$ cat src/rtl/tx_frame_serializer.sv
// tx_frame_serializer: pops a programmed number of bytes from the transmit
// FIFO, shifts them MSB-first over a bit valid/ready handshake and optionally
// appends the complemented Gen2 CRC-16. All outputs come straight from flops.
module tx_frame_serializer #(
    parameter int RD_LAT = 2,   // cycles from fifo_read pulse to valid fifo_data (1..3)
    parameter int LEN_W  = 6    // width of frame_len
) (
    input  logic             clk,
    input  logic             reset_n,
    input  logic             en,
    input  logic             start,
    input  logic [LEN_W-1:0] frame_len,
    input  logic             crc_en,
    input  logic             fifo_empty,
    input  logic [7:0]       fifo_data,
    output logic             fifo_read,
    output logic             bit_out,
    output logic             bit_valid,
    input  logic             bit_ready,
    output logic             busy,
    output logic             done,
    output logic             underrun
);

    typedef enum logic [2:0] {
        S_IDLE,
        S_FETCH,
        S_WAIT,
        S_SHIFT,
        S_CRC,
        S_DONE
    } state_t;

    // WAIT spans RD_LAT cycles after the pop cycle; data is captured on the last.
    localparam logic [1:0] WAIT_LAST = 2'(RD_LAT - 1);

    state_t           state_q, state_d;
    logic [LEN_W-1:0] byte_cnt_q, byte_cnt_d;
    logic             crc_en_q, crc_en_d;
    logic [15:0]      crc_q, crc_d;
    logic [15:0]      shift_q, shift_d;
    logic [4:0]       bit_cnt_q, bit_cnt_d;
    logic [1:0]       wait_cnt_q, wait_cnt_d;
    logic             fifo_read_q, fifo_read_d;
    logic             bit_out_q, bit_out_d;
    logic             bit_valid_q, bit_valid_d;
    logic             busy_q, busy_d;
    logic             done_q, done_d;
    logic             underrun_q, underrun_d;

    logic             accept;
    logic             crc_fb;
    logic [15:0]      crc_next;

    assign fifo_read = fifo_read_q;
    assign bit_out   = bit_out_q;
    assign bit_valid = bit_valid_q;
    assign busy      = busy_q;
    assign done      = done_q;
    assign underrun  = underrun_q;

    // Handshake and the CRC value after absorbing the bit currently on the line.
    always_comb begin
        accept   = bit_valid_q && bit_ready;
        crc_fb   = crc_q[15] ^ shift_q[15];
        crc_next = {crc_q[14:0], 1'b0} ^ (crc_fb ? 16'h1021 : 16'h0000);
    end

    // Next-state and registered-output computation.
    always_comb begin
        state_d     = state_q;
        byte_cnt_d  = byte_cnt_q;
        crc_en_d    = crc_en_q;
        crc_d       = crc_q;
        shift_d     = shift_q;
        bit_cnt_d   = bit_cnt_q;
        wait_cnt_d  = wait_cnt_q;
        underrun_d  = underrun_q;
        busy_d      = busy_q;
        fifo_read_d = 1'b0;
        done_d      = 1'b0;
        bit_valid_d = 1'b0;
        bit_out_d   = 1'b0;

        case (state_q)
            S_IDLE: begin
                if (start && en) begin
                    byte_cnt_d = frame_len;
                    crc_en_d   = crc_en;
                    crc_d      = 16'hFFFF;
                    underrun_d = 1'b0;
                    busy_d     = 1'b1;
                    if (frame_len != '0) begin
                        // Pop is issued in the first FETCH cycle when data is there.
                        state_d     = S_FETCH;
                        fifo_read_d = !fifo_empty;
                    end else if (crc_en) begin
                        state_d   = S_CRC;
                        shift_d   = ~16'hFFFF;
                        bit_cnt_d = 5'd16;
                    end else begin
                        state_d = S_DONE;
                        done_d  = 1'b1;
                    end
                end
            end
            S_FETCH: begin
                if (fifo_read_q) begin
                    state_d    = S_WAIT;
                    wait_cnt_d = WAIT_LAST;
                end else if (fifo_empty) begin
                    // Stall without aborting; the flag stays up for the frame.
                    underrun_d = 1'b1;
                end else begin
                    fifo_read_d = 1'b1;
                end
            end
            S_WAIT: begin
                if (wait_cnt_q == 2'd0) begin
                    shift_d   = {fifo_data, 8'h00};
                    bit_cnt_d = 5'd8;
                    state_d   = S_SHIFT;
                end else begin
                    wait_cnt_d = wait_cnt_q - 2'd1;
                end
            end
            S_SHIFT: begin
                if (accept) begin
                    shift_d   = {shift_q[14:0], 1'b0};
                    bit_cnt_d = bit_cnt_q - 5'd1;
                    crc_d     = crc_next;
                    if (bit_cnt_q == 5'd1) begin
                        if (byte_cnt_q != '0) begin
                            byte_cnt_d = byte_cnt_q - LEN_W'(1);
                        end
                        if (byte_cnt_q > LEN_W'(1)) begin
                            state_d     = S_FETCH;
                            fifo_read_d = !fifo_empty;
                        end else if (crc_en_q) begin
                            state_d   = S_CRC;
                            shift_d   = ~crc_next;
                            bit_cnt_d = 5'd16;
                        end else begin
                            state_d = S_DONE;
                            done_d  = 1'b1;
                        end
                    end
                end
            end
            S_CRC: begin
                if (accept) begin
                    shift_d   = {shift_q[14:0], 1'b0};
                    bit_cnt_d = bit_cnt_q - 5'd1;
                    if (bit_cnt_q == 5'd1) begin
                        state_d = S_DONE;
                        done_d  = 1'b1;
                    end
                end
            end
            S_DONE: begin
                state_d = S_IDLE;
                busy_d  = 1'b0;
            end
            default: begin
                state_d = S_IDLE;
                busy_d  = 1'b0;
            end
        endcase

        // The line carries the top of the shift register in both bit states,
        // so an unaccepted bit naturally holds.
        if (state_d == S_SHIFT || state_d == S_CRC) begin
            bit_valid_d = 1'b1;
            bit_out_d   = shift_d[15];
        end

        // Disable wins over everything; underrun is kept for software to read.
        if (!en) begin
            state_d     = S_IDLE;
            busy_d      = 1'b0;
            done_d      = 1'b0;
            fifo_read_d = 1'b0;
            bit_valid_d = 1'b0;
            bit_out_d   = 1'b0;
        end
    end

    // State and output registers with synchronous active-low reset.
    always_ff @(posedge clk) begin
        if (!reset_n) begin
            state_q     <= S_IDLE;
            byte_cnt_q  <= '0;
            crc_en_q    <= 1'b0;
            crc_q       <= 16'hFFFF;
            shift_q     <= '0;
            bit_cnt_q   <= '0;
            wait_cnt_q  <= '0;
            fifo_read_q <= 1'b0;
            bit_out_q   <= 1'b0;
            bit_valid_q <= 1'b0;
            busy_q      <= 1'b0;
            done_q      <= 1'b0;
            underrun_q  <= 1'b0;
        end else begin
            state_q     <= state_d;
            byte_cnt_q  <= byte_cnt_d;
            crc_en_q    <= crc_en_d;
            crc_q       <= crc_d;
            shift_q     <= shift_d;
            bit_cnt_q   <= bit_cnt_d;
            wait_cnt_q  <= wait_cnt_d;
            fifo_read_q <= fifo_read_d;
            bit_out_q   <= bit_out_d;
            bit_valid_q <= bit_valid_d;
            busy_q      <= busy_d;
            done_q      <= done_d;
            underrun_q  <= underrun_d;
        end
    end

endmodule

$ cat config.mk
export PLATFORM = ihp-sg13g2
export DESIGN_NAME = tx_frame_serializer
export DESIGN_NICKNAME = d
export VERILOG_FILES = /design/src/rtl/tx_frame_serializer.sv
export SDC_FILE = /design/constraint.sdc
export NUM_CORES = 1
export LEC_CHECK = 0
export ABC_AREA = 1
export BUFFER_PORTS_ARGS = -buffer_cell sg13g2_buf_4
export CORE_ASPECT_RATIO = 0.8
export CORE_MARGIN = 20
export CORE_UTILIZATION = 40
export DETAILED_ROUTE_END_ITERATION = 7
export GPL_ROUTABILITY_DRIVEN = 0
export PLACE_DENSITY_LB_ADDON = 0.15
export SYNTH_ARGS = -nofsm -noshare
export SYNTH_HDL_FRONTEND = slang
export SYNTH_SLANG_ARGS = --single-unit
$ cat constraint.sdc
create_clock -name clk -period 2.2 [get_ports clk]
set_input_delay 0.22 -clock clk [delete_from_list [all_inputs] [get_ports clk]]
set_output_delay 0.22 -clock clk [all_outputs]
set_load 0.01 [all_outputs]
==> summary.txt, run 1 <==
Run status
  • Result of the run: finished, final reports clean

Global routing
  • Number of antenna violations at the first check in global routing: 0
  • Vias in the first global route: between 2000 and 3000
  • Maximum number of pins on one net before global-route repair: 9
  • Global-route wire length before repair: between 15 and 20 mm
  • Aggregate global-route resource usage: 0.0566
  • Remaining global-route overflow: 0

Critical path
  • Slowest stage delay, CP: about 0.23 ns
  • Sequence of cells on the critical path: inv_1 -> nor2_1 -> nand2_1 -> inv_1 -> nand3_1 -> nand2_2 -> buf_1 -> buf_1 -> o21ai_1 -> nand2_1 -> a21oi_1
  • Worst Setup Start Kind: flop
  • Worst endpoint required time: approximately 2.3 ns
  • Worst path arrival time: ~1.7 ns
  • Largest driver fanout on the critical path: 8
  • Crit path max-delay cell type: dfrbpq_1
  • Kind of capture point of the worst setup path: flop
  • Category of the most critical setup path: reg -> reg

Place
  • DP Wirelength: 8.14 mm
  • Worst slack at placement: 0.644 ns
  • Post-Place Cells: 500
  • Port buffer count: 26

Finish
  • Total of fill cells in the finished design: roughly 860
  • Utilization after layout: 0.487
  • Antenna Cells: 0
  • Area growth from synthesis to final layout: 15.5%
  • Post-route non-filler standard cell count: 510
  • Fraction of final layout cells sized beyond drive strength 1: 0.122
  • Fin nets: between 500 and 600

Timing
  • Transition time of the tightest slew-check pin: around 0.22 ns
  • Clk_skew: between 0.004 and 0.005 ns
  • Aggregate negative setup slack: 0 ns
  • Setup-failing EPs final: 0
  • Setup WS post-layout: ~0.66 ns
  • Pins Over Slew Limit: 0
  • Post-layout min period: 1.54 ns
  • Unrepaired setup endpoints after global routing: no
  • Pins over their fanout limit: 0
  • Max-slew headroom at the worst pin: 0.911
  • Portion of the clock cycle consumed by the worst path in the final layout: 0.700
  • Final hold viol count: 0
  • Maximum operating frequency: ~650 MHz

Power and ir drop
  • Sw power: 300 µW
  • Leakage power: roughly 460 nW
  • Worst supply voltage drop on vdd: ~4.8 mV
  • Switching portion of total power: 0.161
  • Sequential Power Share: 0.736
  • P_int: 1.56 mW
  • Total power consumption of the routed design: approximately 1.9 mW
  • Clock network power share: 0.197
  • Pwr per Cell Area: roughly 280 mW/mm²
  • Combinational cell fraction of total power: 0.067

CTS
  • Source-to-sink clock delay at the later pin of the worst-skew pair: between 0.2 and 0.25 ns
  • Clock-pin slew on the worst setup and hold paths: roughly 0.050 ns
  • Number of hold buffers added after CTS: 0
  • Post-CTS setup buffers: 0
  • # resized after CTS: 0
  • Number of buffers inserted during clock tree synthesis: 9
  • H-tree depth: 3
  • Root Buffer Master: buf_4
  • Number of buffers on the longest clock path: 2
  • Sinks on the clock net: 55
  • Clock tree from TritonCTS: done

Routing
  • Routed length per instance: between 20 and 25 µm
  • First-pass iteration count of the detailed router: 5
  • Number of antenna-violating nets in the routed design: 0
  • Overall via count from detail_route: about 2800
  • Detailed Route Iter0 Violations: between 100 and 150
  • Wirelength, routed: around 10 mm
  • Average via count per standard cell: roughly 5.4
  • Number of remaining DRC errors: 0

Job
  • Number of maximum-capacitance constraint violations: 0

Logic synthesis
  • Library cell with the highest instance count after synthesis: a21oi_1
  • Mapped Cells: ~400
  • Synth unique cells: 31
  • Biggest area contributors in the synthesized netlist: dfrbpq_1 (47%), a21oi_1 (11%), nand2_1 (8.2%), o21ai_1 (7.4%), nor2_1 (5.3%)
  • Register area share after synthesis: 0.469
  • Top cells by count, synth: a21oi_1 (69), nand2_1 (65), dfrbpq_1 (55), o21ai_1 (47), inv_1 (44)
  • Area of the mapped netlist: between 0.005 and 0.006 mm²
  • Top FF cell, synth: dfrbpq_1
  • Number of warnings issued by yosys: 1
  • Syn avg cell area: ~14 µm²
  • Top-area cell type share of the netlist area: 0.469
  • Library cell occupying the most area in the post-synthesis netlist: dfrbpq_1
  • Post-synthesis register bit count: 55

Floorplan
  • Height of the die: 147 µm
  • Number of primary I/O pins: 27
  • Placeable core region: 0.0136 mm²
  • Area of the die: roughly 0.026 mm²
  • Standard-cell rows: 27
  • Die Wd: roughly 170 µm
  • Number of well-tap cells placed: 0
  • Effective utilization at floorplan: 0.422

Min path
  • Class of the tightest hold or removal check: in -> reg
==> layout make-up <==
type / instances / area (µm²) / area share
Clock buffer: 9 / 131 / 0.0197
Clock inverter: 1 / 5.44 / 0.000821
Inverter: 51 / 298 / 0.0449
Multi-Input combinational cell: 290 / 2560 / 0.386
Sequential cell: 55 / 2690 / 0.406
Tie cell: 55 / 399 / 0.0602
Timing Repair Buffer: 49 / 544 / 0.0821
==> critical path, delay by kind of cell, from the launching register on <==
kind	cells	cell delay, ns
flops	1	0.23
compound gates	2	0.15
simple gates	5	0.47
buf+inv	4	0.57
==> registers in the layout, indices dropped and copies added, names as in the netlist, 2 cells and up <==
register and cells:
crc_q 16, shift_q 16, byte_cnt_q 6, bit_cnt_q 5
state_q 3, wait_cnt_q 2
==> cell usage in the layout, fill, tap and decap left out, types with 12 or more instances in the layout <==
master and n:
tiehi 55, nand3_1 12, dfrbpq_1 55, inv_1 45, nand2_1 65, buf_1 23
o21ai_1 47, nor2_1 42, buf_4 35, a21oi_1 69
==> power by group through the flow <==
stage               sequential, mW  combinational, mW  clock, mW
finish                        1.37              0.124      0.366
detailed placement            1.38              0.123          0
global route                  1.37              0.141      0.417
CTS                           1.36              0.123      0.389
floorplan                     1.38             0.0808          0
global placement              1.38              0.121          0
==> through the flow <==
stage | hold WS (ns) | area, µm²
floorplan | 0.264 | 6140
global placement | 0.282 | 6500
detailed placement | 0.280 | 6500
CTS | 0.107 | 6630
global route | 0.103 | 6630
finish | 0.123 | 6630
==> final timing paths <==
check / startpoint / endpoint / slack [ns] / cells past startpoint
worst max-delay path: bit_cnt_q[0]$_SDFFE_PN0P_ / shift_q[5]$_SDFFE_PN0P_ / 0.66 / 11
worst min-delay path: fifo_empty / fifo_read$_SDFF_PN0_ / 0.12 / 2
worst max register to register: bit_cnt_q[0]$_SDFFE_PN0P_ / shift_q[5]$_SDFFE_PN0P_ / 0.66 / 11
worst min register to register: wait_cnt_q[1]$_SDFFE_PN0P_ / wait_cnt_q[1]$_SDFFE_PN0P_ / 0.29 / 1
==> routing by layer <==
layer   routed length (µm)  up-vias  global-route usage
Metal4                 115        0                   0
Metal2                5200     1214               0.130
Metal3                5010       24              0.0995
Metal1                   -     1528                   -
Metal5                   0        -                   0
==> cells by family (layout without fill, tap and decap cells) <==
kind of cell           count (synthesis)  after routing  synth area share
AO/OA/AOI/OAI                        121            121             0.195
other                                  1             55           0.00126
flip-flops                            55             55             0.469
XOR/XNOR                               7              7            0.0177
AND/OR/NAND/NOR                      162            162             0.234
buffers and inverters                 66            110            0.0837
Note: power is estimated with default switching activity, not from simulation.
==> run 2: changes to the inputs <==
--- a/config.mk
+++ b/config.mk
@@ -5,7 +5,7 @@
 export SDC_FILE = /design/constraint.sdc
 export NUM_CORES = 1
 export LEC_CHECK = 0
-export ABC_AREA = 1
+export ABC_AREA = 0
 export BUFFER_PORTS_ARGS = -buffer_cell sg13g2_buf_4
 export CORE_ASPECT_RATIO = 0.8
 export CORE_MARGIN = 20
==> constraint.sdc (replaced) <==
create_clock -name clk -period 1.4 [get_ports clk]
set_input_delay 0.14 -clock clk [delete_from_list [all_inputs] [get_ports clk]]
set_output_delay 0.14 -clock clk [all_outputs]
set_load 0.01 [all_outputs]
==> run 2 against run 1 <==
- sequential share of layout area fell by 0.55 points
- area after synthesis fell by 3.8%
- core utilization rose by 1.6 points
- total power rose by 52%
- via count rose by 1.7%
- critical endpoint is now shift_q[11]$_SDFFE_PN0P_
==> summary.txt, run 2 <==
Logic synthesis
  • Syn avg cell area: 15.6 µm² (+12%)
  • Area of the mapped netlist: 0.00553 mm² (-3.8%)
  • Register area share after synthesis: 0.487 (+0.0184)
  • Library cell occupying the most area in the post-synthesis netlist: dfrbpq_1
  • Post-synthesis register bit count: 55 (unchanged)
  • Synth unique cells: 36 (+16%)
  • Top FF cell, synth: dfrbpq_1
  • Library cell with the highest instance count after synthesis: dfrbpq_1
  • Biggest area contributors in the synthesized netlist: dfrbpq_1 (49%), o21ai_1 (8.4%), nor2_1 (7.0%), a21oi_1 (3.8%), a22oi_1 (3.5%)
  • Top-area cell type share of the netlist area: 0.487 (+0.0184)
  • Mapped Cells: 355 (-14%)
  • Number of warnings issued by yosys: 1 (unchanged)
  • Top cells by count, synth: dfrbpq_1 (55), nor2_1 (53), o21ai_1 (51), a21oi_1 (23), nand2_1 (21)

Critical path
  • Most numerous cell on the critical path: buf_2
  • Worst endpoint required time: 1.51 ns (-0.81 ns)
  • Worst path arrival time: 1.49 ns (-0.17 ns)
  • Category of the most critical setup path: reg -> reg
  • Sequence of cells on the critical path: nor4_2 -> nand3_1 -> buf_2 -> nor2_2 -> o21ai_1 -> buf_2 -> a221oi_1 -> a21oi_1
  • Crit path max-delay cell type: dfrbpq_1
  • Slowest stage delay, CP: 0.22 ns (about the same)
  • Worst Setup Start Kind: flop
  • Worst-case reg-to-reg path depth: 8 (-3)
  • Largest driver fanout on the critical path: 6 (-2)
  • Kind of capture point of the worst setup path: flop

Floorplan
  • Placeable core region: 0.0134 mm² (-1.8%)
  • Number of primary I/O pins: 27 (unchanged)
  • Effective utilization at floorplan: 0.413 (-0.00842)
  • Height of the die: 145 µm (-1.4%)
  • Number of well-tap cells placed: 0 (unchanged)
  • Area of the die: 0.0249 mm² (-2.8%)
  • Standard-cell rows: 27 (unchanged)
  • Die Wd: 171 µm (-1.5%)

Place
  • Port buffer count: 26 (unchanged)
  • DP Wirelength: 8.68 mm (+6.6%)
  • Worst slack at placement: 0.0314 ns (-0.612 ns)

CTS
  • Clock tree from TritonCTS: done
  • H-tree depth: 3 (unchanged)
  • Number of buffers on the longest clock path: 2 (unchanged)
  • Sinks on the clock net: 55 (unchanged)
  • Clock-pin slew on the worst setup and hold paths: 0.05 ns (about the same)
  • Number of buffers inserted during clock tree synthesis: 9 (unchanged)
  • Root Buffer Master: buf_4
  • Source-to-sink clock delay at the later pin of the worst-skew pair: 0.24 ns (about the same)

Finish
  • Area growth from synthesis to final layout: 21.8%
  • Antenna Cells: 0 (unchanged)
  • Most used cells in the layout excluding fill and tap cells: tiehi (55), dfrbpq_1 (53), nor2_1 (52), o21ai_1 (51), buf_1 (40)
  • Combined area of the multi-input logic cells: 0.00251 mm² (-1.8%)
  • Commonest non-fill, non-tap cell in the layout: tiehi
  • Total of fill cells in the finished design: 791 (-7.5%)
  • Sequential cell area: 0.00270 mm² (+0.13%)
  • Fraction of final layout cells sized beyond drive strength 1: 0.143 (+0.0213)
  • Fin nets: 505 (-5.1%)
  • Biggest regs: crc_q x16, shift_q x16, byte_cnt_q x6

Global routing
  • Vias in the first global route: 2864 (+1.8%)
  • Remaining global-route overflow: 0 (unchanged)
  • Aggregate global-route resource usage: 0.0602 (+0.00360)
  • Number of antenna violations at the first check in global routing: 0 (unchanged)
  • Global-route wire length before repair: 17.3 mm (+2.8%)
  • Maximum number of pins on one net before global-route repair: 9 (unchanged)

Power and ir drop
  • Leakage power: 442 nW (-3.1%)
  • Pwr per Cell Area: 418 mW/mm² (+49%)
  • Worst supply voltage drop on vdd: 3.78 mV (-21%)
  • Total power consumption of the routed design: 2.81 mW (+52%)

Timing
  • Final hold viol count: 0 (unchanged)
  • Post-layout min period: 1.38 ns (-0.159 ns)
  • Unrepaired setup endpoints after global routing: yes
  • Max-slew headroom at the worst pin: 0.900 (-0.0110)
  • Setup-failing EPs final: 0 (unchanged)
  • Clk_skew: 0.00589 ns (+0.00163 ns)
  • Portion of the clock cycle consumed by the worst path in the final layout: 0.986 (+0.286)
  • Setup WS post-layout: 0.0192 ns (-0.641 ns)
  • Transition time of the tightest slew-check pin: 0.250 ns (+0.0275 ns)
  • Pins over their fanout limit: 0 (unchanged)
  • Maximum operating frequency: 724 MHz (+12%)
  • Post-route worst hold slack: 0.0735 ns (-0.0492 ns)
  • Pins Over Slew Limit: 0 (unchanged)

Job
  • Number of maximum-capacitance constraint violations: 0 (unchanged)

Routing
  • Metal3 Wirelength: 5.44 mm (+8.6%)
  • Overall via count from detail_route: 2814 (+1.7%)
  • Wirelength, routed: 11.2 mm (+8.6%)
  • Detailed Route Iter0 Violations: 190 (+70%)
  • Number of remaining DRC errors: 0 (unchanged)
  • Metal2 routed wirelength after detailed routing: 5.50 mm (+5.8%)
  • Number of antenna-violating nets in the routed design: 0 (unchanged)
  • First-pass iteration count of the detailed router: 4 (-1)
  • Average via count per standard cell: 5.83 (+7.4%)
  • Routed length per instance: 23.2 µm (+15%)
  • Metal4 wire length: 265 µm (+130%)

Min path
  • Worst Hold Depth: 3 (+1)
  • Class of the tightest hold or removal check: in -> reg

Run status
  • Result of the run: finished, final reports clean
[run 2: changes by cell type after synthesis, sizes merged, moves of 5 or more]
cell	before	now
nor4	1	6
nand2	75	22
a21oi	69	23
buf	15	20
a221oi	3	13
inv	51	19
a22oi	2	18
or2	0	5
nor2	47	55
nor3	7	18
[run 2: timing repair]
action,in CTS,in global routing
endpoints found under the setup margin,0,22
setup buffers,0,9
gates resized for setup,0,12
hold buffers,0,0
[run 2: critical path, delay by kind of cell, from the launching register on]
family,cells,cell delay [ns]
compound gates,3,0.38
buf+inv,2,0.23
flops,1,0.22
simple gates,3,0.43
[run 2: final timing paths]
path / from / end / slack (ns)
worst max-delay path: byte_cnt_q[4]$_SDFFE_PN0P_ / shift_q[11]$_SDFFE_PN0P_ / 0.02
worst min-delay path: crc_en / crc_en_q$_SDFFE_PN0P_ / 0.07
worst max register to register: byte_cnt_q[4]$_SDFFE_PN0P_ / shift_q[11]$_SDFFE_PN0P_ / 0.02
worst min register to register: shift_q[5]$_SDFFE_PN0P_ / shift_q[5]$_SDFFE_PN0P_ / 0.29
[run 2: logic make-up (layout without fill, tap and decap cells)]
| kind of cell | Yosys count | in the layout | share of synthesized area |
|---|---|---|---|
| buffers and inverters | 39 | 113 | 0.0578 |
| other | 1 | 55 | 0.00131 |
| DFF | 55 | 55 | 0.487 |
| muxes | 2 | 2 | 0.00656 |
| and+or+nand+nor | 145 | 145 | 0.236 |
| AOI/OAI and AO/OA | 109 | 109 | 0.200 |
| xor gates and xnor gates | 4 | 4 | 0.0105 |
[run 2: report_power, final]
part | internal, mW | switching (mW)
Clock | 0.239 | 0.328
Combinational | 0.0686 | 0.0991
Sequential | 2.07 | 0.00835
[run 2: metal layers]
layer,track usage,up-vias,part of all wire
Metal5,0,-,0
Metal3,0.111,60,0.49
Metal4,0.000360,0,0.024
Metal2,0.131,1244,0.49
Metal1,-,1510,-
[run 2: area by class of cell]
| class | instances | share of cell area |
|---|---|---|
| clock inverter | 1 | 0.000808 |
| inverter | 19 | 0.0154 |
| timing repair buffer | 84 | 0.131 |
| tie | 55 | 0.0593 |
| sequential | 55 | 0.401 |
| multi-input combinational | 260 | 0.373 |
| clock buffer | 9 | 0.0194 |
[run 2: per-stage QoR]
step,area [µm²],TNS (ns),cells,utilization
2_1_floorplan,5920,0,409,-
3_3_place_gp,6490,0,464,0.485
3_5_place_dp,6490,0,464,0.485
4_1_cts,6630,0,474,0.496
5_1_grt,6730,-0.203,483,0.503
6_report,6730,0,483,0.503
==> run 3: changes to the inputs <==
--- a/config.mk
+++ b/config.mk
@@ -7,7 +7,7 @@
 export LEC_CHECK = 0
 export ABC_AREA = 0
 export BUFFER_PORTS_ARGS = -buffer_cell sg13g2_buf_4
-export CORE_ASPECT_RATIO = 0.8
+export CORE_ASPECT_RATIO = 0.9
 export CORE_MARGIN = 20
 export CORE_UTILIZATION = 40
 export DETAILED_ROUTE_END_ITERATION = 7
==> run 3 against run 2 <==
- largest power group unchanged
- flip-flop and latch count unchanged
- wire length decreased by 2.4%
- non-clock buffer count decreased by 7
- sequential share of layout area increased by 0.70 points
- combinational power decreased by 3%
- design area decreased by 1.6%
==> summary.txt, run 3 (synthesized netlist as in run 2, its figures left out) <==
Run status
  • Result of the run: finished, final reports clean

Place
  • Port buffer count: 26 (unchanged)
  • Worst slack at placement: -0.0325 ns (-0.0639 ns)
  • DP Wirelength: 8.46 mm (-2.5%)

CTS
  • Clock tree from TritonCTS: done
  • Number of buffers on the longest clock path: 2 (unchanged)
  • H-tree depth: 3 (unchanged)
  • Sinks on the clock net: 55 (unchanged)
  • Root Buffer Master: buf_4
  • Number of buffers inserted during clock tree synthesis: 9 (unchanged)
  • Number of hold buffers added after CTS: 0 (unchanged)
  • Source-to-sink clock delay at the later pin of the worst-skew pair: 0.24 ns (about the same)
  • Clock-pin slew on the worst setup and hold paths: 0.05 ns (about the same)

Critical path
  • Worst path arrival time: 1.42 ns (-0.07 ns)
  • Crit path max-delay cell type: or4_1
  • Worst Setup Start Kind: flop
  • Sequence of cells on the critical path: or4_1 -> nor4_2 -> nand2_1 -> buf_1 -> nor2_1 -> a221oi_1 -> a21oi_1
  • Category of the most critical setup path: reg -> reg
  • Worst endpoint required time: 1.51 ns (about the same)
  • Slowest stage delay, CP: 0.26 ns (+0.04 ns)
  • Largest driver fanout on the critical path: 6 (unchanged)
  • Kind of capture point of the worst setup path: flop

Timing
  • Pins Over Slew Limit: 0 (unchanged)
  • Pins over their fanout limit: 0 (unchanged)
  • Setup WS post-layout: 0.0863 ns (+0.0671 ns)
  • Max-slew headroom at the worst pin: 0.901 (about the same)
  • Maximum operating frequency: 761 MHz (+5.1%)
  • Clk_skew: 0.00533 ns (-0.000563 ns)
  • Setup-failing EPs final: 0 (unchanged)
  • Portion of the clock cycle consumed by the worst path in the final layout: 0.938 (-0.0479)
  • Aggregate negative setup slack: 0 ns (unchanged)
  • Transition time of the tightest slew-check pin: 0.248 ns (-0.00155 ns)
  • Final hold viol count: 0 (unchanged)
  • Post-layout min period: 1.31 ns (-0.0671 ns)

Global routing
  • Number of antenna violations at the first check in global routing: 0 (unchanged)
  • Vias in the first global route: 2795 (-2.4%)
  • Maximum number of pins on one net before global-route repair: 9 (unchanged)
  • Remaining global-route overflow: 0 (unchanged)
  • Global-route wire length before repair: 16.9 mm (-2.3%)
  • Aggregate global-route resource usage: 0.0592 (-0.000990)

Routing
  • Metal3 Wirelength: 5.08 mm (-6.7%)
  • Routed length per instance: 23.0 µm (-0.92%)
  • Wirelength, routed: 10.9 mm (-2.4%)
  • Number of antenna-violating nets in the routed design: 0 (unchanged)
  • Metal4 wire length: 341 µm (+29%)
  • Detailed Route Iter0 Violations: 119 (-37%)
  • Top routing layer in use: Metal4
  • Metal2 routed wirelength after detailed routing: 5.52 mm (+0.45%)
  • Average via count per standard cell: 5.80 (-0.40%)
  • Overall via count from detail_route: 2762 (-1.8%)
  • First-pass iteration count of the detailed router: 4 (unchanged)
  • Number of remaining DRC errors: 0 (unchanged)

Finish
  • Fraction of final layout cells sized beyond drive strength 1: 0.132 (-0.0105)
  • Fin nets: 498 (-1.4%)
  • Combined area of the multi-input logic cells: 0.00251 mm² (unchanged)
  • Sequential cell area: 0.00270 mm² (+0.13%)
  • Commonest non-fill, non-tap cell in the layout: tiehi
  • Most used cells in the layout excluding fill and tap cells: tiehi (55), nor2_1 (52), o21ai_1 (51), dfrbpq_1 (51), buf_1 (41)
  • Total of fill cells in the finished design: 802 (+1.4%)
  • Biggest regs: crc_q x16, shift_q x16, byte_cnt_q x6
  • Antenna Cells: 0 (unchanged)
  • Area growth from synthesis to final layout: 19.9%

Floorplan
  • Standard-cell rows: 28 (+3.7%)
  • Die Wd: 164 µm (-4.4%)
  • Area of the die: 0.0248 mm² (-0.18%)
  • Number of primary I/O pins: 27 (unchanged)
  • Effective utilization at floorplan: 0.423 (+0.0101)
  • Number of well-tap cells placed: 0 (unchanged)
  • Placeable core region: 0.0131 mm² (-2.4%)
  • Height of the die: 152 µm (+4.4%)

Power and ir drop
  • Switching portion of total power: 0.156 (+0.00124)
  • Sequential Power Share: 0.738 (about the same)
  • Pwr per Cell Area: 425 mW/mm² (+1.7%)
  • Sw power: 439 µW (+0.90%)
  • Combinational cell fraction of total power: 0.058 (-0.002)
  • Clock network power share: 0.204 (+0.002)
  • Leakage power: 421 nW (-4.8%)
  • Worst supply voltage drop on vdd: 5.57 mV (+47%)
  • P_int: 2.38 mW (about the same)

Min path
  • Class of the tightest hold or removal check: in -> reg

Job
  • Number of maximum-capacitance constraint violations: 0 (unchanged)
-- run 3: routing by layer --
metal,vias to the layer above,track usage
Metal4,0,0.00142
Metal3,48,0.103
Metal1,1487,-
Metal2,1227,0.135
Metal5,-,0
-- run 3: cell type report --
type	instances	share of cell area
Inverter	19	0.0156
Multi-Input combinational cell	260	0.380
Clock inverter	1	0.000821
Tie cell	55	0.0602
Sequential cell	55	0.408
Timing Repair Buffer	77	0.116
Clock buffer	9	0.0197
-- run 3: worst paths after layout --
kind	slack, ns	from	end	depth (start not counted)
worst max-delay path	0.09	bit_cnt_q[1]$_SDFFE_PN0P_	shift_q[11]$_SDFFE_PN0P_	7
worst min-delay path	0.08	crc_en	crc_en_q$_SDFFE_PN0P_	3
worst max register to register	0.09	bit_cnt_q[1]$_SDFFE_PN0P_	shift_q[11]$_SDFFE_PN0P_	7
worst min register to register	0.29	underrun$_SDFFE_PN0P_	underrun$_SDFFE_PN0P_	2
-- run 3: worst max-delay path, delay by kind of cell, from the launching register on --
kind            cells  cell delay [ns]
flops               1             0.21
compound gates      2             0.17
buf+inv             1             0.15
simple gates        4             0.66
-- run 3: power groups by stage --
stage / Clock, mW / Combinational [mW] / Sequential [mW]
floorplan: 0 / 0.0974 / 2.11
global placement: 0 / 0.156 / 2.11
detailed placement: 0 / 0.157 / 2.11
CTS: 0.600 / 0.157 / 2.08
global route: 0.655 / 0.179 / 2.08
finish: 0.574 / 0.163 / 2.08
-- run 3: what timing repair did --
action	4_1_cts	5_1_grt
pin swaps	1	8
endpoints found under the setup margin	1	24
gates resized for setup	0	12
setup buffers	1	7
hold endpoints to repair	0	0
-- run 3: through the flow --
stage	hold WS, ns	power, mW	instances	utilization	area [µm²]
floorplan	0.244	2.20	409	-	5920
global placement	0.279	2.26	458	0.490	6400
detailed placement	0.284	2.27	458	0.490	6400
CTS	0.0748	2.84	469	0.501	6550
global route	0.0685	2.91	476	0.508	6630
finish	0.0808	2.82	476	0.508	6630
